This design was run with a modified .lib file in place of the original IHP SG13G2 PDK's. Gate delays, capacitances and power were changed (see the excerpt below), so these are not the results of the original IHP SG13G2. The PDK's .lef, .gds and wire RC files are unchanged.

### src/rtl/baccarat_pkg.sv
// Shared types and constants for the baccarat match sequencer.
//   seq_state_t : sequencer FSM states
//   outcome_t   : round result decoded from the hand FSM win lights
//   MAX_DEALS   : most cards a single hand can consume
package baccarat_pkg;

    typedef enum logic [2:0] {
        IDLE,
        CLEAR,
        REQ,
        STEP,
        CHECK,
        HOLD,
        DONE,
        ERR
    } seq_state_t;

    typedef enum logic [1:0] {
        NONE,
        PLAYER,
        DEALER,
        TIE
    } outcome_t;

    localparam int unsigned MAX_DEALS = 6;
    localparam int unsigned STEP_W    = 3;

    // Both lights lit means a tie.
    function automatic outcome_t decode_outcome(input logic player, input logic dealer);
        outcome_t res;
        case ({player, dealer})
            2'b11:   res = TIE;
            2'b10:   res = PLAYER;
            2'b01:   res = DEALER;
            default: res = NONE;
        endcase
        return res;
    endfunction

endpackage

### src/rtl/baccarat_match_sequencer_sat_counter.sv
// Saturating up-counter used for the per-outcome tallies.
//   clk, rst : clock, async active-high reset
//   clr      : synchronous clear (wins over inc)
//   inc      : add one unless already at all-ones
//   q        : count value
module sat_counter #(
    parameter int unsigned W = 8
) (
    input  logic         clk,
    input  logic         rst,
    input  logic         clr,
    input  logic         inc,
    output logic [W-1:0] q
);

    logic [W-1:0] r_q;

    // Holds at all-ones instead of wrapping.
    always_ff @(posedge clk or posedge rst) begin
        if (rst) begin
            r_q <= '0;
        end else if (clr) begin
            r_q <= '0;
        end else if (inc && (r_q != {W{1'b1}})) begin
            r_q <= r_q + W'(1);
        end
    end

    assign q = r_q;

endmodule

### src/rtl/baccarat_match_sequencer.sv
// Match-level sequencer between the card source and the baccarat hand FSM.
// Paces card deals on a req/valid handshake, steps the hand FSM one state per
// card, clears the hand between rounds and tallies the round outcomes.
//   slow_clock, resetb        : clock, async active-high reset
//   start                     : begin a match when not busy
//   card_valid                : card source handshake (accepted while card_req)
//   player_win, dealer_win    : hand FSM result lights
//   card_req/hand_step/hand_clr : mutually exclusive control strobes
//   player/dealer/tie_tally   : saturating outcome counts
//   round_cnt                 : rounds completed this match
//   busy, match_done, err     : status
module baccarat_match_sequencer
    import baccarat_pkg::*;
#(
    parameter int unsigned NUM_ROUNDS   = 8,
    parameter int unsigned HOLD_CYCLES  = 16,
    parameter int unsigned TALLY_W      = 8,
    parameter int unsigned CARD_TIMEOUT = 255
) (
    input  logic               slow_clock,
    input  logic               resetb,
    input  logic               start,
    input  logic               card_valid,
    input  logic               player_win,
    input  logic               dealer_win,
    output logic               card_req,
    output logic               hand_step,
    output logic               hand_clr,
    output logic [TALLY_W-1:0] player_tally,
    output logic [TALLY_W-1:0] dealer_tally,
    output logic [TALLY_W-1:0] tie_tally,
    output logic [7:0]         round_cnt,
    output logic               busy,
    output logic               match_done,
    output logic               err
);

    localparam int unsigned TMR_MAX = (CARD_TIMEOUT > HOLD_CYCLES) ? CARD_TIMEOUT : HOLD_CYCLES;
    localparam int unsigned TMR_W   = $clog2(TMR_MAX + 1);
    localparam logic [TMR_W-1:0]  REQ_LAST  = TMR_W'(CARD_TIMEOUT - 1);
    localparam logic [TMR_W-1:0]  HOLD_LAST = TMR_W'(HOLD_CYCLES - 1);
    localparam logic [STEP_W-1:0] DEAL_LAST = STEP_W'(MAX_DEALS);

    seq_state_t        r_state;
    seq_state_t        w_state_next;
    logic [TMR_W-1:0]  r_timer;
    logic [STEP_W-1:0] r_step_cnt;
    logic [7:0]        r_round_cnt;
    logic              r_card_req;
    logic              r_hand_step;
    logic              r_hand_clr;
    logic              r_busy;
    logic              r_match_done;
    logic              r_err;
    logic              w_match_clr;
    logic              w_score;
    outcome_t          w_outcome;

    // State register.
    always_ff @(posedge slow_clock or posedge resetb) begin
        if (resetb) begin
            r_state <= IDLE;
        end else begin
            r_state <= w_state_next;
        end
    end

    // Next-state logic plus match-clear and scoring strobes.
    always_comb begin
        w_state_next = r_state;
        w_match_clr  = 1'b0;
        w_score      = 1'b0;
        w_outcome    = decode_outcome(player_win, dealer_win);
        case (r_state)
            IDLE, DONE, ERR: begin
                if (start) begin
                    w_state_next = CLEAR;
                    w_match_clr  = 1'b1;
                end
            end
            CLEAR: w_state_next = REQ;
            REQ: begin
                // A card arriving on the last timeout cycle is still taken.
                if (card_valid) begin
                    w_state_next = STEP;
                end else if (r_timer == REQ_LAST) begin
                    w_state_next = ERR;
                end
            end
            STEP: w_state_next = CHECK;
            CHECK: begin
                if (w_outcome != NONE) begin
                    w_score      = 1'b1;
                    w_state_next = HOLD;
                end else if (r_step_cnt >= DEAL_LAST) begin
                    w_state_next = ERR;
                end else begin
                    w_state_next = REQ;
                end
            end
            HOLD: begin
                if (r_timer == HOLD_LAST) begin
                    w_state_next = (r_round_cnt == 8'(NUM_ROUNDS)) ? DONE : CLEAR;
                end
            end
            default: w_state_next = IDLE;
        endcase
    end

    // Shared cycle timer: restarts on every state change, runs in REQ and HOLD.
    always_ff @(posedge slow_clock or posedge resetb) begin
        if (resetb) begin
            r_timer <= '0;
        end else if (w_state_next != r_state) begin
            r_timer <= '0;
        end else if ((r_state == REQ) || (r_state == HOLD)) begin
            r_timer <= r_timer + TMR_W'(1);
        end
    end

    // Cards dealt in the current hand.
    always_ff @(posedge slow_clock or posedge resetb) begin
        if (resetb) begin
            r_step_cnt <= '0;
        end else if (r_state == CLEAR) begin
            r_step_cnt <= '0;
        end else if (r_state == STEP) begin
            r_step_cnt <= r_step_cnt + STEP_W'(1);
        end
    end

    // Completed rounds this match.
    always_ff @(posedge slow_clock or posedge resetb) begin
        if (resetb) begin
            r_round_cnt <= '0;
        end else if (w_match_clr) begin
            r_round_cnt <= '0;
        end else if (w_score) begin
            r_round_cnt <= r_round_cnt + 8'(1);
        end
    end

    sat_counter #(.W(TALLY_W)) u_player_tally (
        .clk (slow_clock),
        .rst (resetb),
        .clr (w_match_clr),
        .inc (w_score && (w_outcome == PLAYER)),
        .q   (player_tally)
    );

    sat_counter #(.W(TALLY_W)) u_dealer_tally (
        .clk (slow_clock),
        .rst (resetb),
        .clr (w_match_clr),
        .inc (w_score && (w_outcome == DEALER)),
        .q   (dealer_tally)
    );

    sat_counter #(.W(TALLY_W)) u_tie_tally (
        .clk (slow_clock),
        .rst (resetb),
        .clr (w_match_clr),
        .inc (w_score && (w_outcome == TIE)),
        .q   (tie_tally)
    );

    // Moore outputs, registered from the next state so they align with r_state.
    always_ff @(posedge slow_clock or posedge resetb) begin
        if (resetb) begin
            r_card_req   <= 1'b0;
            r_hand_step  <= 1'b0;
            r_hand_clr   <= 1'b0;
            r_busy       <= 1'b0;
            r_match_done <= 1'b0;
            r_err        <= 1'b0;
        end else begin
            r_card_req   <= (w_state_next == REQ);
            r_hand_step  <= (w_state_next == STEP);
            r_hand_clr   <= (w_state_next == CLEAR);
            r_busy       <= (w_state_next == CLEAR) || (w_state_next == REQ) ||
                            (w_state_next == STEP)  || (w_state_next == CHECK) ||
                            (w_state_next == HOLD);
            r_match_done <= (w_state_next == DONE);
            r_err        <= (w_state_next == ERR);
        end
    end

    assign card_req   = r_card_req;
    assign hand_step  = r_hand_step;
    assign hand_clr   = r_hand_clr;
    assign round_cnt  = r_round_cnt;
    assign busy       = r_busy;
    assign match_done = r_match_done;
    assign err        = r_err;

endmodule

### config.mk
export PLATFORM = ihp-sg13g2
export DESIGN_NAME = baccarat_match_sequencer
export DESIGN_NICKNAME = d
export VERILOG_FILES = /design/src/rtl/baccarat_pkg.sv /design/src/rtl/baccarat_match_sequencer_sat_counter.sv /design/src/rtl/baccarat_match_sequencer.sv
export SDC_FILE = /design/constraint.sdc
export NUM_CORES = 1
export LEC_CHECK = 0
export BUFFER_PORTS_ARGS = -buffer_cell sg13g2_buf_1
export CAP_MARGIN = 20
export CORE_ASPECT_RATIO = 0.5
export CORE_MARGIN = 20
export CORE_UTILIZATION = 60
export DETAILED_ROUTE_END_ITERATION = 10
export LIB_FILES = /design/modified/sg13g2_stdcell_typ_1p20V_25C.lib
export PLACE_DENSITY = 0.87
export SLEW_MARGIN = 20
export SYNTH_ARGS = -nofsm -noshare
export SYNTH_HDL_FRONTEND = slang
export SYNTH_SLANG_ARGS = --single-unit
### constraint.sdc
create_clock -name slow_clock -period 2.3 [get_ports slow_clock]
set_input_delay 0.115 -clock slow_clock [delete_from_list [all_inputs] [get_ports slow_clock]]
set_output_delay 0.115 -clock slow_clock [all_outputs]
set_load 0.005 [all_outputs]
### ihp-sg13g2_excerpts/config.mk
# From ihp-sg13g2/config.mk (excerpt)
# A value set with ?= is a default, which the design's own settings replace.
export DONT_USE_CELLS += \
sg13g2_lgcp_1 \
sg13g2_sighold \
sg13g2_slgcp_1 \
sg13g2_dfrbp_2
export CORE_MARGIN ?= 17.5
export PLACE_DENSITY ?= 0.65
export MIN_ROUTING_LAYER    ?= Metal2
export MAX_ROUTING_LAYER    ?= Metal5
### ihp-sg13g2_excerpts/tech.lef
# From ihp-sg13g2/lef/sg13g2_tech.lef (excerpt)
LAYER Metal2
  TYPE ROUTING ;
  DIRECTION VERTICAL ;
  PITCH 0.48 ;
  WIDTH 0.20 ;
END Metal2
LAYER Metal3
  TYPE ROUTING ;
  DIRECTION HORIZONTAL ;
  PITCH 0.42 ;
  WIDTH 0.20 ;
END Metal3
LAYER Metal4
  TYPE ROUTING ;
  DIRECTION VERTICAL ;
  PITCH 0.48 ;
  WIDTH 0.20 ;
END Metal4
LAYER Metal5
  TYPE ROUTING ;
  DIRECTION HORIZONTAL ;
  PITCH 0.42 ;
  WIDTH 0.20 ;
END Metal5
# From ihp-sg13g2/lef/sg13g2_stdcell.lef (excerpt)
SITE CoreSite
  CLASS CORE ;
  SIZE 0.48 BY 3.78 ;
END CoreSite
### ihp-sg13g2_excerpts/setRC.tcl
# From ihp-sg13g2/setRC.tcl (excerpt)
# Resistance in kohm and capacitance in pF, per um of wire. Final timing uses extracted values instead.
set_layer_rc -layer Metal2 -resistance 2.53519E-03 -capacitance 1.69121E-04
set_layer_rc -layer Metal3 -resistance 1.54329E-03 -capacitance 1.82832E-04
set_layer_rc -layer Metal4 -resistance 6.31424E-04 -capacitance 1.66454E-04
set_layer_rc -layer Metal5 -resistance 6.84051E-04 -capacitance 8.57431E-05
set_wire_rc -signal -resistance 2.07259E-03 -capacitance 1.73072E-04
set_wire_rc -clock -resistance 2.48603E-03 -capacitance 1.44812E-04
### ihp-sg13g2_excerpts/modified/cells.lib
/* Modified .lib (not the original IHP SG13G2 values) */
/* An excerpt, not the whole library; the values are the modified ones that the flow read. Cells:
   for some kinds of gate, the type with the most total area after synthesis (run 1). It also covers
   part of the worst setup path after layout (run 1). Delay tables are given for some arcs of that
   path, cut to the rows and columns near its slews and loads. Where several tables fit an arc's
   edges, the slowest sets its delay; tables that set no delay on this path are left out. The other
   tables are samples, cut to their first index points. Other cells, attributes and tables are
   omitted. */
/* /design/modified/sg13g2_stdcell_typ_1p20V_25C.lib (modified) */
library (sg13g2_stdcell_typ_1p20V_25C) {
  delay_model : table_lookup;
  capacitive_load_unit (1,pf);
  leakage_power_unit : "1pW";
  time_unit : "1ns";
  voltage_unit : "1V";
  nom_voltage : 1.2;
  power_lut_template (POWER_7x7ds1) {
    variable_1 : input_transition_time;
    variable_2 : total_output_net_capacitance;
  }
  lu_table_template (TIMING_DELAY_7x7ds1) {
    variable_1 : input_net_transition;
    variable_2 : total_output_net_capacitance;
  }
  power_lut_template (passive_POWER_7x1ds1) {
    variable_1 : input_transition_time;
  }
  cell (sg13g2_a21oi_1) {
    area : 9.072;
    cell_leakage_power : 95.0159;
    pin (Y) {
      direction : "output";
      function : "!((A1*A2)+B1)";
      max_capacitance : 0.3;
    }
    pin (A1) {
      direction : "input";
      capacitance : 0.00301392;
    }
    pin (A2) {
      direction : "input";
      capacitance : 0.00304949;
    }
    pin (B1) {
      direction : "input";
      capacitance : 0.00287829;
    }
  }
  cell (sg13g2_a22oi_1) {
    area : 10.8486;
    pin (Y) {
      direction : "output";
      function : "!((A1*A2)+(B1*B2))";
      max_capacitance : 0.3;
      timing () {
        related_pin : "A1";
        timing_sense : negative_unate;
        timing_type : combinational;
        when : "(A2 * B1)";
        cell_rise (TIMING_DELAY_7x7ds1) {
          index_1 ("0.0186, 0.0966");
          index_2 ("0.0234, 0.039");
          values ( \
            "0.25977, 0.386037", \
            "0.306398, 0.433188" \
          );
        }
      }
    }
    pin (A1) {
      direction : "input";
      capacitance : 0.00310361;
    }
    pin (A2) {
      direction : "input";
      capacitance : 0.00309569;
    }
    pin (B1) {
      direction : "input";
      capacitance : 0.00303787;
    }
    pin (B2) {
      direction : "input";
      capacitance : 0.00301539;
    }
  }
  cell (sg13g2_and3_1) {
    area : 12.7008;
    cell_leakage_power : 114.396;
    pin (X) {
      direction : "output";
      function : "(A*B*C)";
      max_capacitance : 0.3;
    }
    pin (A) {
      direction : "input";
      capacitance : 0.00251036;
    }
    pin (B) {
      direction : "input";
      capacitance : 0.00248927;
    }
    pin (C) {
      direction : "input";
      capacitance : 0.00249726;
    }
  }
  cell (sg13g2_and4_1) {
    area : 14.5152;
    pin (X) {
      direction : "output";
      function : "(A*B*C*D)";
      max_capacitance : 0.3;
      timing () {
        related_pin : "A";
        timing_sense : positive_unate;
        timing_type : combinational;
        cell_rise (TIMING_DELAY_7x7ds1) {
          index_1 ("0.3294, 0.6408");
          index_2 ("0.001, 0.0234, 0.039");
          values ( \
            "0.187016, 0.265716, 0.307595", \
            "0.235303, 0.319799, 0.361608" \
          );
        }
      }
    }
    pin (A) {
      direction : "input";
      capacitance : 0.00234607;
    }
    pin (B) {
      direction : "input";
      capacitance : 0.00247083;
    }
    pin (C) {
      direction : "input";
      capacitance : 0.00246628;
    }
    pin (D) {
      direction : "input";
      capacitance : 0.00247416;
    }
  }
  cell (sg13g2_buf_1) {
    area : 7.2576;
    cell_leakage_power : 91.5631;
    pin (X) {
      direction : "output";
      function : "A";
      max_capacitance : 0.3;
      timing () {
        related_pin : "A";
        timing_sense : positive_unate;
        timing_type : combinational;
        cell_rise (TIMING_DELAY_7x7ds1) {
          index_1 ("0.0186, 0.0966");
          index_2 ("0.001, 0.0234");
          values ( \
            "0.056659, 0.131459", \
            "0.0945907, 0.17012" \
          );
        }
      }
    }
    pin (A) {
      direction : "input";
      capacitance : 0.00156174;
    }
  }
  cell (sg13g2_dfrbpq_1) {
    area : 48.9888;
    cell_leakage_power : 311.415;
    pin (Q) {
      direction : "output";
      function : "IQ";
      max_capacitance : 0.3;
      timing () {
        related_pin : "CLK";
        timing_sense : non_unate;
        timing_type : rising_edge;
        cell_fall (TIMING_DELAY_7x7ds1) {
          index_1 ("0.0186, 0.0966");
          index_2 ("0.0234, 0.039");
          values ( \
            "0.163112, 0.19011", \
            "0.192545, 0.21965" \
          );
        }
      }
    }
    pin (CLK) {
      direction : "input";
      capacitance : 0.00207726;
      internal_power () {
        rise_power (passive_POWER_7x1ds1) {
          index_1 ("0.0186, 0.0966, 0.174");
          values ( \
            "0.0122619, 0.0118332, 0.0118625" \
          );
        }
      }
    }
    pin (D) {
      direction : "input";
      capacitance : 0.00106471;
    }
    pin (RESET_B) {
      direction : "input";
      capacitance : 0.00381499;
    }
    ff (IQ,IQN) {
      clear : "RESET_B'";
      clocked_on : "CLK";
      next_state : "D";
    }
  }
  cell (sg13g2_inv_1) {
    area : 5.4432;
    cell_leakage_power : 69.3035;
    pin (Y) {
      direction : "output";
      function : "!(A)";
      max_capacitance : 0.3;
      timing () {
        related_pin : "A";
        timing_sense : negative_unate;
        timing_type : combinational;
        cell_rise (TIMING_DELAY_7x7ds1) {
          index_1 ("0.0186, 0.0966, 0.174");
          index_2 ("0.001, 0.0234");
          values ( \
            "0.0201534, 0.083199", \
            "0.0390367, 0.124831", \
            "0.0484701, 0.157809" \
          );
        }
      }
    }
    pin (A) {
      direction : "input";
      capacitance : 0.00215059;
    }
  }
  cell (sg13g2_mux2_1) {
    area : 18.144;
    cell_leakage_power : 179.827;
    pin (X) {
      direction : "output";
      function : "(!S*A0)+(S*A1)";
      max_capacitance : 0.3;
      timing () {
        related_pin : "A0";
        timing_sense : positive_unate;
        timing_type : combinational;
        cell_rise (TIMING_DELAY_7x7ds1) {
          index_1 ("0.0186, 0.0966");
          index_2 ("0.001, 0.0234, 0.039");
          values ( \
            "0.0754296, 0.142855, 0.185236", \
            "0.109336, 0.177079, 0.219553" \
          );
        }
      }
    }
    pin (A0) {
      direction : "input";
      capacitance : 0.00241908;
    }
    pin (A1) {
      direction : "input";
      capacitance : 0.00250961;
    }
    pin (S) {
      direction : "input";
      capacitance : 0.00439377;
    }
  }
  cell (sg13g2_nand2_1) {
    area : 7.2576;
    cell_leakage_power : 82.8705;
    pin (Y) {
      direction : "output";
      function : "!(A*B)";
      max_capacitance : 0.3;
    }
    pin (A) {
      direction : "input";
      capacitance : 0.00213559;
    }
    pin (B) {
      direction : "input";
      capacitance : 0.00220381;
    }
  }
  cell (sg13g2_nand4_1) {
    area : 10.8864;
    pin (Y) {
      direction : "output";
      function : "!(A*B*C*D)";
      max_capacitance : 0.3;
      timing () {
        related_pin : "D";
        timing_sense : negative_unate;
        timing_type : combinational;
        cell_fall (TIMING_DELAY_7x7ds1) {
          index_1 ("0.0966, 0.174, 0.3294");
          index_2 ("0.001, 0.0234, 0.039");
          values ( \
            "0.0859473, 0.229088, 0.326187", \
            "0.099935, 0.247614, 0.345138", \
            "0.120467, 0.279672, 0.379648" \
          );
        }
      }
    }
    pin (A) {
      direction : "input";
      capacitance : 0.00212456;
    }
    pin (B) {
      direction : "input";
      capacitance : 0.00222765;
    }
    pin (C) {
      direction : "input";
      capacitance : 0.00224151;
    }
    pin (D) {
      direction : "input";
      capacitance : 0.00221951;
    }
  }
  cell (sg13g2_nor2_1) {
    area : 7.2576;
    cell_leakage_power : 65.5096;
    pin (Y) {
      direction : "output";
      function : "!(A+B)";
      max_capacitance : 0.3;
      internal_power () {
        related_pin : "B";
        rise_power (POWER_7x7ds1) {
          index_1 ("0.0186, 0.0966");
          index_2 ("0.001, 0.0234, 0.039");
          values ( \
            "0.00405789, 0.00481687, 0.00482143", \
            "0.00390635, 0.00435673, 0.00442126" \
          );
        }
      }
    }
    pin (A) {
      direction : "input";
      capacitance : 0.00285824;
    }
    pin (B) {
      direction : "input";
      capacitance : 0.00274392;
    }
  }
  cell (sg13g2_nor4_2) {
    area : 21.7728;
    pin (Y) {
      direction : "output";
      function : "!(A+B+C+D)";
      max_capacitance : 0.6;
      timing () {
        related_pin : "C";
        timing_sense : negative_unate;
        timing_type : combinational;
        cell_rise (TIMING_DELAY_7x7ds1) {
          index_1 ("0.0186, 0.0966");
          index_2 ("0.001, 0.0468");
          values ( \
            "0.0933194, 0.373836", \
            "0.117468, 0.400482" \
          );
        }
      }
    }
    pin (A) {
      direction : "input";
      capacitance : 0.00541335;
    }
    pin (B) {
      direction : "input";
      capacitance : 0.00537413;
    }
    pin (C) {
      direction : "input";
      capacitance : 0.00533174;
    }
    pin (D) {
      direction : "input";
      capacitance : 0.00520193;
    }
  }
  cell (sg13g2_o21ai_1) {
    area : 9.072;
    cell_leakage_power : 111.443;
    pin (Y) {
      direction : "output";
      function : "!((A1+A2)*B1)";
      max_capacitance : 0.3;
      timing () {
        related_pin : "A1";
        timing_sense : negative_unate;
        timing_type : combinational;
        cell_rise (TIMING_DELAY_7x7ds1) {
          index_1 ("0.0186, 0.0966, 0.174");
          index_2 ("0.001, 0.0234");
          values ( \
            "0.0695152, 0.232572", \
            "0.0991622, 0.266273", \
            "0.118439, 0.295116" \
          );
        }
      }
    }
    pin (A1) {
      direction : "input";
      capacitance : 0.00286582;
    }
    pin (A2) {
      direction : "input";
      capacitance : 0.00283951;
    }
    pin (B1) {
      direction : "input";
      capacitance : 0.00272819;
    }
  }
  cell (sg13g2_or2_1) {
    area : 9.072;
    cell_leakage_power : 76.9797;
    pin (X) {
      direction : "output";
      function : "(A+B)";
      max_capacitance : 0.3;
      timing () {
        related_pin : "A";
        timing_sense : positive_unate;
        timing_type : combinational;
        cell_rise (TIMING_DELAY_7x7ds1) {
          index_1 ("0.0186, 0.0966, 0.174");
          index_2 ("0.001, 0.0234");
          values ( \
            "0.06764, 0.146809", \
            "0.112236, 0.192034", \
            "0.140996, 0.221837" \
          );
        }
      }
    }
    pin (A) {
      direction : "input";
      capacitance : 0.00185156;
    }
    pin (B) {
      direction : "input";
      capacitance : 0.00172284;
    }
  }
  cell (sg13g2_xnor2_1) {
    area : 14.5152;
    cell_leakage_power : 155.814;
    pin (Y) {
      direction : "output";
      function : "!(A^B)";
      max_capacitance : 0.3;
      timing () {
        related_pin : "A";
        timing_sense : non_unate;
        timing_type : combinational;
        cell_rise (TIMING_DELAY_7x7ds1) {
          index_1 ("0.0186, 0.0966");
          index_2 ("0.001, 0.0234, 0.039");
          values ( \
            "0.041341, 0.141675, 0.210024", \
            "0.0622727, 0.166123, 0.234748" \
          );
        }
      }
      internal_power () {
        related_pin : "B";
        rise_power (POWER_7x7ds1) {
          index_1 ("0.0186, 0.0966");
          index_2 ("0.001, 0.0234");
          values ( \
            "0.0081933, 0.00815925", \
            "0.00784599, 0.00800837" \
          );
        }
      }
    }
    pin (A) {
      direction : "input";
      capacitance : 0.00579044;
    }
    pin (B) {
      direction : "input";
      capacitance : 0.00524096;
    }
  }
}
(results with the modified .lib)
* Word level (Yosys, flattened, before mapping)
Index checks and enable logic that the tools add are counted.
Cells by class: add/subtract/negate cells 6, $lt $le $gt $ge 1, reductions and logical operators 20, equal/unequal tests 27, mux-type cells 25
Operator list (count):
- two-way mux 8 bit | 10
- adder 8 x 1 -> 8 bit (second input constant) | 5
- two-way mux 3 bit | 9
- equality test 3 bit (second input constant) | 8
- != test 8 bit (second input constant) | 3
- one-hot mux 3 bit (6 select lines) | 1
- equality test 8 x 4 -> 1 bit (second input constant) | 2
- nonzero test 2 bit | 7
- equality test 3 x 2 -> 1 bit (second input constant) | 4
- equality test 2 bit (second input constant) | 4
- equality test 8 bit (second input constant) | 1
- equality test 3 x 1 -> 1 bit (second input constant) | 2
- logical AND 1 bit | 6
- one-hot mux 2 bit (3 select lines) | 1
- logical OR 1 bit | 5
- equality test 2 x 1 -> 1 bit (second input constant) | 2
- two-way mux 1 bit | 4
- adder 3 x 1 -> 3 bit (second input constant) | 1
- >= comparator 3 bit (second input constant) | 1
- zero test 3 bit | 1
- != test 3 bit | 1
- OR reduction 3 bit | 1
Storage, ports and cells: word-level logic and storage cells 92, output and inout port bits 38, bits in registers 52, bits of input ports 6

* Longest topological paths before layout
Gate-level depths: netlist (run 1).
word-level depth 10, mapped depth 8, mapped depth without buffers 6

* Cells and area by module
A second synthesis (run 1) with hierarchy kept.
Second synthesis, totals: cells, all modules 316, area, all modules 5076.6 µm²
By module, submodules not included:
- baccarat_match_sequencer | area each 2790.4 µm², times used 1, seq. area each 1371.7 µm², cells each 181
- sat_counter | area each 762.0 µm², times used 3, seq. area each 391.9 µm², cells each 45

* Worst setup path after synthesis (run 1)
OpenSTA, ideal clock, no wires.
path type register to register, from register r_round_cnt[2], in the netlist round_cnt[2], to register r_timer[0], buffers on the path 1, data required time 2.206 ns, period minus slack after synthesis 1.202 ns, setup time 0.094 ns, path slack 1.098 ns, arrival time 1.108 ns, stages on the path, launching flop included 7, cell sequence dfrbpq_1 buf_8 nor4_2 nand4_1 a21o_1 a22oi_1 and4_1
On the way: cells in the longest elaborated chain, start to end 6, elaborated cells between the ends (all ways) 7, classes of those cells 2 x eq/ne; 4 x mux; 1 x reduce/logical
Ends and longest elaborated chain:
- start: declaration | line baccarat_match_sequencer.sv:48 | logic [7:0] r_round_cnt;
- start signal: assignment | line baccarat_match_sequencer.sv:139 | r_round_cnt <= r_round_cnt + 8'(1);
- equality test 8 x 4 -> 1 bit * | line baccarat_match_sequencer.sv:103 | w_state_next = (r_round_cnt == 8'(NUM_ROUNDS)) ? DONE : CLEAR;
- two-way mux 3 bit * | line baccarat_match_sequencer.sv:103
- two-way mux 3 bit * | line baccarat_match_sequencer.sv:102 | if (r_timer == HOLD_LAST) begin
- one-hot mux 3 bit (6 select lines) * | line baccarat_match_sequencer.sv:74 | case (r_state)
- != test 3 bit * | line baccarat_match_sequencer.sv:114 | end else if (w_state_next != r_state) begin
- two-way mux 8 bit or nonzero test 2 bit (tied branches)
- end signal: assignment | line baccarat_match_sequencer.sv:117 | r_timer <= r_timer + TMR_W'(1);
- end: declaration | line baccarat_match_sequencer.sv:46 | logic [TMR_W-1:0] r_timer;
Mark *: on every way between the ends. The rest lies on a longest branch, timed or not. A chain may end at the register's enable or synchronous reset.

* Worst setup path in the final report (run 1)
Ends and elaborated chain as after synthesis.

* The excerpt's cells in the synthesized netlist (run 1)
Cells by type:
- dfrbpq_1 | count 52, total area 2547.4 µm²
- xnor2_1 | count 21, total area 304.8 µm²
- nor2_1 | count 38, total area 275.8 µm²
- nand2_1 | count 20, total area 145.2 µm²
- nand4_1 | count 13, total area 141.5 µm²
- and3_1 | count 11, total area 139.7 µm²
- and4_1 | count 8, total area 116.1 µm²
- inv_1 | count 18, total area 98.0 µm²
- a21oi_1 | count 10, total area 90.7 µm²
- o21ai_1 | count 10, total area 90.7 µm²
- buf_1 | count 8, total area 58.1 µm²
- a22oi_1 | count 5, total area 54.2 µm²
- nor4_2 | count 2, total area 43.5 µm²
- mux2_1 | count 2, total area 36.3 µm²
- or2_1 | count 2, total area 18.1 µm²
- types not in the excerpt (14) | count 82, total area 874.5 µm²
- all cells | count 302, total area 5034.8 µm²

* Worst setup path after layout (run 1), arc by arc
With extracted wires. A load is pins plus wire; the timer also models wire resistance, so a delay can differ from the table's value at that load.
Launch: path type register to register, clock arrival at the launching flip-flop 0.2529 ns
Arc by arc:
- dfrbpq_1 | pins CLK to Q, edge in and out rise to fall, wire delay to the input 0.0000 ns, input transition 0.0500 ns, fanout 8, output load 0.0334 pF, arc delay 0.1921 ns
- nor4_2 | pins C to Y, edge in and out fall to rise, wire delay to the input 0.0002 ns, input transition 0.0839 ns, fanout 1, output load 0.0064 pF, arc delay 0.1471 ns
- nand4_1 | pins D to Y, edge in and out rise to fall, wire delay to the input 0.0001 ns, input transition 0.1209 ns, fanout 4, output load 0.0202 pF, arc delay 0.2142 ns
- a21o_1 | pins A1 to X, edge in and out fall to fall, wire delay to the input 0.0005 ns, input transition 0.1971 ns, fanout 3, output load 0.0139 pF, arc delay 0.2584 ns
- a22oi_1 | pins A1 to Y, edge in and out fall to rise, wire delay to the input 0.0001 ns, input transition 0.0843 ns, fanout 8, output load 0.0315 pF, arc delay 0.3648 ns
- and4_1 | pins A to X, edge in and out rise to rise, wire delay to the input 0.0003 ns, input transition 0.4072 ns, fanout 1, output load 0.0015 pF, arc delay 0.2010 ns
End of the path: arrival time 1.6317 ns, data required time 2.4607 ns, path slack 0.8290 ns

(results with the modified .lib)
==> out/summary.txt, run 1 <==
Fraction of layout cells with a size suffix above 1: 3.33%
ANT cells: 0
PnR Total Power: 0.00263 W
Syn nets: 308
Fin crit share: 64.0%
Rows: 16
Final non-filler cell total: 360
Setup TNS: 0 ns
Fraction of the yosys area taken by sequential cells: 50.6%
Initial antenna violation count: 0
Drt first-iter violations: 186
Slew @ Worst Pin: 0.644 ns
R2r setup slk: 0.83 ns
Clock transition at the registers of the reported paths: 0.05 ns
Routed vias: 2279
Status: completed
Well tap count: 0
I/O Pins: 44
First-pass GRT wire length: 13900 µm
Die height: 105 µm
Dpl cells: 347
Power share of the clock group: 13.7%
Post-Syn Area per Cell: 16.7 µm²
Final setup fails: 0
Max_slew headroom: 74.3%
Switching part of the total: 21.1%
Post-CTS Hold Buffers: 0
Sink Count: 52
Crit path from: round_cnt[2]
DRC viols: 0
CP endpoint: r_timer[0]
Worst skew pair latency: 0.25 ns
RSZ-0062 raised after global routing: false
Combinational power share: 23.5%
CTS tree: done
DRT Pass-1 Iters: 4
CP Class: reg -> reg
Unique masters post-synth: 29
CTS resizes: 0
Die Width: 170 µm
Finished Cell Area: 5480 µm²
Num CTS Buffers: 9
Maximum clock insertion buffer count: 2
Final wirelength: 8350 µm
Metal4 wire len: 308 µm
Fin. Hold Viols: 0
Setup bufs post-CTS: 0
Worst hold path type: in -> async
Worst Skew: 0.00427 ns
Cells after Synth: 302
DR WL/cell: 23.2 µm
Clk root buf: buf_4
Metal3 wire length: 3390 µm
Post-DR vias/cell: 6.33
WP data required: 2.46 ns
Synth warn: 1
GRT Residual Overflow: 0
DP Area: 5330 µm²
Yosys reg bits: 52
P&R area growth vs syn: 8.79%
Tot GR Track Use: 6.79%
Psw: 0.000554 W
Starting Density: 64.5%
Final #Nets: 364
Routed Antenna Nets: 0
Int Pwr: 0.00207 W
PD cells: 480 nW/µm²
RR Endpoint: r_timer[0]
Reg2Reg Launch Point: round_cnt[2]
Sequential power share: 62.8%
Max-fanout violation count: 0
CORE AREA: 7810 µm²
Final min period: 1.47 ns
Reg2reg path depth: 5
Die footprint: 17800 µm²
CP Launch Type: flop
Critical path fanouts, max: 8
Max Clk Rate: 680 MHz
Worst vdd ir: 8670 µV
Critical Path AT: 1.63 ns
Routed length on Metal2: 4650 µm
Vias in the first global route: 2301
CP Capture Type: flop
Leak pwr: 118 nW
H-Tree Depth: 3
Largest net degree at the start of global routing: 9
Final slew viol count: 0
Post-Syn Area: 5030 µm²
Port Buffers: 43
Routability cong.: 0.511
Max cap viols: 0
HPWL after detailed placement: 6430 µm
==> per-stage QoR <==
step | hold WS [ns] | worst slack (ns) | util (%)
6_report | 0.144 | 0.829 | 70.1
5_1_grt | 0.151 | 0.709 | 70.1
4_1_cts | 0.135 | 0.852 | 70.1
3_5_place_dp | 0.239 | 0.670 | 68.2
3_3_place_gp | 0.233 | 0.760 | 68.2
2_1_floorplan | 0.231 | 1.10 | -
==> layer usage <==
metal / share of wire [%] / global-route usage (%) / vias to the layer above
Metal1: - / - / 1192
Metal2: 56 / 18.4 / 1028
Metal3: 41 / 9.81 / 59
Metal4: 3.7 / 0.132 / 0
Metal5: 0 / 0 / -
==> worst min path at each step <==
| stage | to | slack [ns] | cells after the start |
|---|---|---|---|
| 6_report | round_cnt[6] | 0.14 | 2 |
| 5_1_grt | round_cnt[6] | 0.15 | 2 |
| 4_1_cts | round_cnt[6] | 0.13 | 2 |
| 3_5_place_dp | u_player_tally.q[5] | 0.24 | 1 |
| 3_3_place_gp | u_player_tally.q[3] | 0.23 | 1 |
| 2_1_floorplan | u_player_tally.q[3] | 0.23 | 1 |
==> critical path: stages, from the launching register on <==
cell      delay (ns)
dfrbpq_1        0.19
nor4_2          0.15
nand4_1         0.21
a21o_1          0.26
a22oi_1         0.36
and4_1          0.20
==> area by class of cell <==
class	instances	area [µm²]
Sequential cell	52	2550
Fill cell	365	2330
Multi-Input combinational cell	218	2250
Timing Repair Buffer	59	428
Clock buffer	9	131
Inverter	18	98.0
Clock inverter	4	21.8
==> registers in the layout, indices dropped and copies added (netlist names) <==
signal and count:
u_dealer_tally.q 8, r_state 3, busy 1, round_cnt 8, u_tie_tally.q 8, match_done 1
r_step_cnt 3, err 1, u_player_tally.q 8, hand_step 1, card_req 1, hand_clr 1
r_timer 8
==> synth_stat cells <==
master    number  share of area [%]
and4_1         8                2.3
or3_2          1               0.29
buf_8          1               0.47
buf_1          8                1.2
dfrbpq_1      52                 51
xor2_1         8                2.3
and2_1         8                1.4
o21ai_1       10                1.8
nor3_1        18                3.2
nand4_1       13                2.8
nor4_2         2               0.86
nor2_1        38                5.5
nand2b_1       5               0.90
and3_1        11                2.8
a22oi_1        5                1.1
a21oi_1       10                1.8
xnor2_1       21                6.1
inv_1         18                1.9
a21o_1         7                1.8
nand2_1       20                2.9
a221oi_1       2               0.58
or2_1          2               0.36
nand3_1       13                2.3
buf_4          2               0.58
nor4_1         5                1.1
buf_2          3               0.54
nand3b_1       3               0.76
mux2_1         2               0.72
nor2b_1        6                1.1
==> power by group through the flow <==
stage          Sequential, W  Combinational (W)  Clock, W
2_1_floorplan        0.00165           0.000503         0
3_3_place_gp         0.00166           0.000600         0
3_5_place_dp         0.00167           0.000619         0
4_1_cts              0.00165           0.000621  0.000371
5_1_grt              0.00166           0.000687  0.000404
6_report             0.00165           0.000618  0.000360
==> cells by family after synthesis <==
| kind of cell | share of synthesized area [%] |
|---|---|
| xor+xnor | 8.36 |
| mux | 0.721 |
| flops | 50.6 |
| buf+inv | 4.68 |
| compound gates | 7.02 |
| simple gates | 28.6 |
==> cells in the final DEF (no fill, tap or decap), drive strengths merged <==
| cell | instances |
|---|---|
| buf | 68 |
| dfrbpq | 52 |
| nor2 | 38 |
| inv | 22 |
| xnor2 | 21 |
| nand2 | 20 |
| nor3 | 18 |
| nand4 | 13 |
| nand3 | 13 |
| and3 | 11 |
| o21ai | 10 |
| a21oi | 10 |
| and2 | 8 |
| and4 | 8 |
| xor2 | 8 |
| a21o | 7 |
| nor4 | 7 |
| nor2b | 6 |
| nand2b | 5 |
| a22oi | 5 |
| nand3b | 3 |
| mux2 | 2 |
| a221oi | 2 |
| or2 | 2 |
| or3 | 1 |
Power figures use the tool's default switching activity.
==> run 2, diff against run 1 <==
--- a/config.mk
+++ b/config.mk
@@ -9,10 +9,10 @@
 export CAP_MARGIN = 20
 export CORE_ASPECT_RATIO = 0.5
 export CORE_MARGIN = 20
-export CORE_UTILIZATION = 60
+export CORE_UTILIZATION = 52
 export DETAILED_ROUTE_END_ITERATION = 10
 export LIB_FILES = /design/modified/sg13g2_stdcell_typ_1p20V_25C.lib
-export PLACE_DENSITY = 0.87
+export PLACE_DENSITY = 0.8
 export SLEW_MARGIN = 20
 export SYNTH_ARGS = -nofsm -noshare
 export SYNTH_HDL_FRONTEND = slang
==> constraint.sdc (replaced) <==
create_clock -name slow_clock -period 1.3 [get_ports slow_clock]
set_input_delay 0.065 -clock slow_clock [delete_from_list [all_inputs] [get_ports slow_clock]]
set_output_delay 0.065 -clock slow_clock [all_outputs]
set_load 0.005 [all_outputs]
(results with the modified .lib)
==> run 2 against run 1 <==
  * Maximum frequency is 20% higher
  * Critical path depth unchanged
  * Register-to-register slack lost 0.76 ns
  * Clock power grew to 2.8 times the previous value
  * First-iteration DRC count fell by 11%
  * Clock skew down 0.0012 ns
  * Combinational power increased by 97%
  * Global-route usage fell by 0.78 points
  * Total power is 97% higher
  * Final area is 4.6% higher
  * Sequential share of layout area down 2.0 points
  * Largest cell class unchanged
==> out/summary.txt, run 2 (synthesized netlist as in run 1, its figures left out) <==
Routed vias: 2305
CP Capture Type: flop
DR WL/cell: 23.3 µm
Port Buffers: 43
CP Launch Type: flop
Maximum clock insertion buffer count: 2
I/O Pins: 44
HPWL after detailed placement: 6900 µm
Worst slack at placement: -0.0131 ns
RSZ-0062 raised after global routing: false
Worst Skew: 0.00308 ns
Status: completed
Sink Count: 52
Critical Path AT: 1.32 ns
DRC viols: 0
Die Width: 179 µm
Vias in the first global route: 2240
Final min period: 1.23 ns
Worst skew pair latency: 0.19 ns
Max Clk Rate: 816 MHz
Metal3 wire length: 3370 µm
Max cap viols: 0
Worst vdd ir: 8320 µV
Drt first-iter violations: 165
GRT Residual Overflow: 0
Final non-filler cell total: 378
Routed length on Metal2: 5250 µm
Rows: 17
Area occupied by registers: 2550 µm²
Final worst slack: 0.0738 ns
DRT Pass-1 Iters: 4
CTS tree: done
Metal4 wire len: 192 µm
CP Class: reg -> reg
H-Tree Depth: 3
PD cells: 902 nW/µm²
Largest net degree at the start of global routing: 9
Die height: 110 µm
Routed Antenna Nets: 0
Commonest cells after routing, fill and taps aside: 71 x buf_1, 52 x dfrbpq_1, 38 x nor2_1, 22 x inv_1, 21 x xnor2_1
Critical path fanouts, max: 5
Die footprint: 19600 µm²
Worst hold path type: in -> async
First-pass GRT wire length: 13700 µm
Final wirelength: 8810 µm
Initial antenna violation count: 0
Max_slew headroom: 86.4%
Post-DR vias/cell: 6.10
ANT cells: 0
Leak pwr: 155 nW
Final slew viol count: 0
Filler instances: 454
Slew @ Worst Pin: 0.342 ns
Well tap count: 0
Most common cell after layout, fill and taps aside: buf_1
Clk root buf: buf_8
Tot GR Track Use: 6.01%
PnR Total Power: 0.00517 W
Hold Slack: 0.158 ns
Dpl cells: 361
Final #Nets: 382
Starting Density: 56.5%
Fin. Hold Viols: 0
P&R area growth vs syn: 13.8%
CORE AREA: 8910 µm²
Fin crit share: 94.3%
WP data required: 1.39 ns
Fraction of layout cells with a size suffix above 1: 5.56%
Max-fanout violation count: 0
Final setup fails: 0
Setup TNS: 0 ns
Footprint of the multi-input gates: 2280 µm²
Num CTS Buffers: 9
Clock transition at the registers of the reported paths: 0.03 ns
Routability cong.: 0.456
==> run 2: layout make-up <==
class / instances / share of cell area (%)
Clock buffer: 9 / 3.70
Clock inverter: 4 / 0.380
Inverter: 18 / 1.71
Multi-Input combinational cell: 218 / 39.8
Sequential cell: 52 / 44.5
Timing Repair Buffer: 77 / 9.94
==> run 2: stage by stage <==
stage / utilization (%) / cell area (µm²)
floorplan: - / 5030
global placement: 60.9 / 5430
detailed placement: 60.9 / 5430
CTS: 63.6 / 5670
global route: 64.3 / 5730
finish: 64.3 / 5730
==> run 2: path summary, 6_finish.rpt <==
| check | endpoint | cells after the start | slack (ns) | start |
|---|---|---|---|---|
| max | err | 5 | 0.07 | r_step_cnt[1] |
| max reg2reg | err | 5 | 0.07 | r_step_cnt[1] |
| max in group asynchronous | u_dealer_tally.q[5] | 4 | 0.71 | resetb |
| min reg2reg | u_player_tally.q[3] | 1 | 0.25 | u_player_tally.q[3] |
| min in group slow_clock | u_player_tally.q[3] | 1 | 0.25 | u_player_tally.q[3] |
| min | r_state[1] | 2 | 0.16 | resetb |
==> run 2: power by group <==
part | internal, W | total, W | switching, W
Sequential | 0.00280 | 0.00294 | 0.000134
Combinational | 0.000600 | 0.00122 | 0.000625
Clock | 0.000698 | 0.00100 | 0.000305
==> run 2: per-layer routing <==
layer | share of wire (%) | global-route usage, %
Metal2 | 60 | 16.5
Metal3 | 38 | 8.38
Metal4 | 2.2 | 0.0455
Metal5 | 0 | 0
==> run 2: repair_timing <==
action                                  4_1_cts  5_1_grt
hold buffers                                  0        0
endpoints found under the setup margin        1       16
gates resized for setup                       1        5
endpoints found under the hold margin         0        0
setup buffers                                 0        4
pin swaps                                     0        4
==> run 2: critical path: stages (launching register included) <==
cell and delay [ns]:
dfrbpq_1 0.17, nand2_1 0.06, a21oi_1 0.25, a221oi_1 0.27
a22oi_1 0.26, and2_1 0.12
==> run 3, diff against run 2 <==
--- a/config.mk
+++ b/config.mk
@@ -8,7 +8,7 @@
 export BUFFER_PORTS_ARGS = -buffer_cell sg13g2_buf_1
 export CAP_MARGIN = 20
 export CORE_ASPECT_RATIO = 0.5
-export CORE_MARGIN = 20
+export CORE_MARGIN = 30
 export CORE_UTILIZATION = 52
 export DETAILED_ROUTE_END_ITERATION = 10
 export LIB_FILES = /design/modified/sg13g2_stdcell_typ_1p20V_25C.lib
(results with the modified .lib)
==> run 3 against run 2 <==
  * Die area is 31% higher
  * Setup slack better by 0.0046 ns
  * Combinational power hardly changed
  * Clock skew hardly changed
  * Worst hold slack gained 0.025 ns
  * Via count rose by 1.8%
  * Core utilization shrank 4.0 points
  * Largest power group unchanged
  * Critical path depth grew 1
  * Final area down 0.76%
  * Highest routed layer is now Metal5
  * First-iteration DRC count fell by 41%
  * Sequential share of layout area grew 0.34 points
==> out/summary.txt, run 3 (synthesized netlist as in run 1, its figures left out) <==
Dpl cells: 362
Routed Antenna Nets: 0
P&R area growth vs syn: 12.9%
Power share of the clock group: 19.6%
Clk root buf: buf_8
Fin. Hold Viols: 0
Sequential power share: 56.7%
H-Tree Depth: 3
HPWL after detailed placement: 7470 µm
Final setup fails: 0
Fraction of layout cells with a size suffix above 1: 5.07%
RSZ-0062 raised after global routing: false
WP data required: 1.39 ns
Metal4 wire len: 273 µm
CP Capture Type: flop
Die Width: 199 µm
CP Class: reg -> reg
Critical-path cell list: nor4_2 > nand4_1 > buf_1 > or3_2 > a22oi_1 > and2_1
Metal3 wire length: 3570 µm
Starting Density: 53.3%
Crit path max-delay family: simple AND/OR/NAND/NOR gates
Max_slew headroom: 84.1%
CTS tree: done
Worst skew pair latency: 0.18 ns
Worst Path Buf+Inv: 1
Fin crit share: 94.0%
DRT Pass-1 Iters: 4
Die height: 130 µm
First-pass GRT wire length: 14500 µm
Routed length on Metal2: 5400 µm
Routed vias: 2347
Max Clk Rate: 819 MHz
Combinational power share: 23.7%
Fin util: 60.2%
Worst hold path type: in -> async
Max-fanout violation count: 0
Port Buffers: 43
Footprint of the multi-input gates: 2260 µm²
DR WL/cell: 24.6 µm
Slew @ Worst Pin: 0.398 ns
DP Area: 5440 µm²
ANT cells: 0
Rows: 18
Clock transition at the registers of the reported paths: 0.03 ns
Routability cong.: 0.482
Worst Skew: 0.00352 ns
CP Launch Type: flop
PD cells: 908 nW/µm²
Finished Cell Area: 5690 µm²
Leak pwr: 180 nW
Die footprint: 25800 µm²
Final min period: 1.22 ns
Final wirelength: 9240 µm
Setup TNS: 0 ns
Most common cell after layout, fill and taps aside: buf_1
Switching part of the total: 20.6%
Final non-filler cell total: 375
I/O Pins: 44
Psw: 0.00107 W
Largest net degree at the start of global routing: 9
Final #Nets: 379
Status: completed
Vias in the first global route: 2299
Commonest cells after routing, fill and taps aside: 68 x buf_1, 52 x dfrbpq_1, 38 x nor2_1, 22 x inv_1, 21 x xnor2_1
Well tap count: 0
Sink Count: 52
Post-DR vias/cell: 6.26
Critical Path AT: 1.31 ns
Drt first-iter violations: 98
CP max stage cell: or3_2
Max cap viols: 0
GRT Residual Overflow: 0
Initial antenna violation count: 0
Final slew viol count: 0
Maximum clock insertion buffer count: 2
Num CTS Buffers: 9
Area occupied by registers: 2550 µm²
Worst vdd ir: 6140 µV
Int Pwr: 0.00410 W
Critical path fanouts, max: 8
Highest Signal Layer: Metal5
Tot GR Track Use: 4.85%
CORE AREA: 9440 µm²
Filler instances: 483
DRC viols: 0
Slowest stage delay, CP: 0.23 ns
-- run 3: changes by cell type in the layout (fill, tap and decap cells not counted) --
| cell | delta |
|---|---|
| buf_1 | -3 |
| nor4_1 | +2 |
| nor4_2 | -2 |
-- run 3: cell type report --
type | instances | area share (%)
clock inverters | 4 | 0.383
inverters | 18 | 1.72
multi-input cells | 218 | 39.7
repair buffers | 74 | 9.64
clock buffers | 9 | 3.73
flip-flops and latches | 52 | 44.8
-- run 3: power groups by stage --
stage	Sequential [W]	Combinational (W)	Clock [W]
2_1_floorplan	0.00291	0.000890	0
3_3_place_gp	0.00294	0.00117	0
3_5_place_dp	0.00295	0.00122	0
4_1_cts	0.00293	0.00122	0.00104
5_1_grt	0.00295	0.00136	0.00108
6_report	0.00293	0.00122	0.00101
-- run 3: worst reg2reg max path, delay by kind of cell (launching register included) --
family	cells	stage delay, ns
flops	1	0.18
compound gates	1	0.19
simple gates	4	0.62
buf+inv	1	0.13
-- run 3: what timing repair did --
action	CTS	global route
hold buffers	0	0
gates resized for setup	0	3
endpoints found under the setup margin	0	11
setup buffers	0	0
-- run 3: metal layers --
| metal | vias to the layer above | track usage [%] |
|---|---|---|
| Metal2 | 1063 | 13.2 |
| Metal5 | - | 0 |
| Metal4 | 2 | 0 |
| Metal3 | 53 | 7.03 |
| Metal1 | 1229 | - |
-- run 3: final timing paths --
path	slack, ns	start	cells after the start	endpoint
worst max-delay path	0.08	round_cnt[2]	6	match_done
worst min-delay path	0.18	resetb	2	u_player_tally.q[5]
worst max register to register	0.08	round_cnt[2]	6	match_done
worst min register to register	0.25	u_player_tally.q[3]	1	u_player_tally.q[3]
max in group asynchronous	0.71	resetb	4	r_state[1]
min in group slow_clock	0.25	player_win	5	u_player_tally.q[6]
-- run 3: per-stage QoR --
stage / total power, W / setup slack (ns) / hold WS, ns
global route: 0.00539 / 0.0166 / 0.190
finish: 0.00516 / 0.0784 / 0.183
detailed placement: 0.00417 / 0.0362 / 0.245
global placement: 0.00411 / 0.112 / 0.234
CTS: 0.00518 / 0.0585 / 0.178
floorplan: 0.00380 / 0.0983 / 0.186
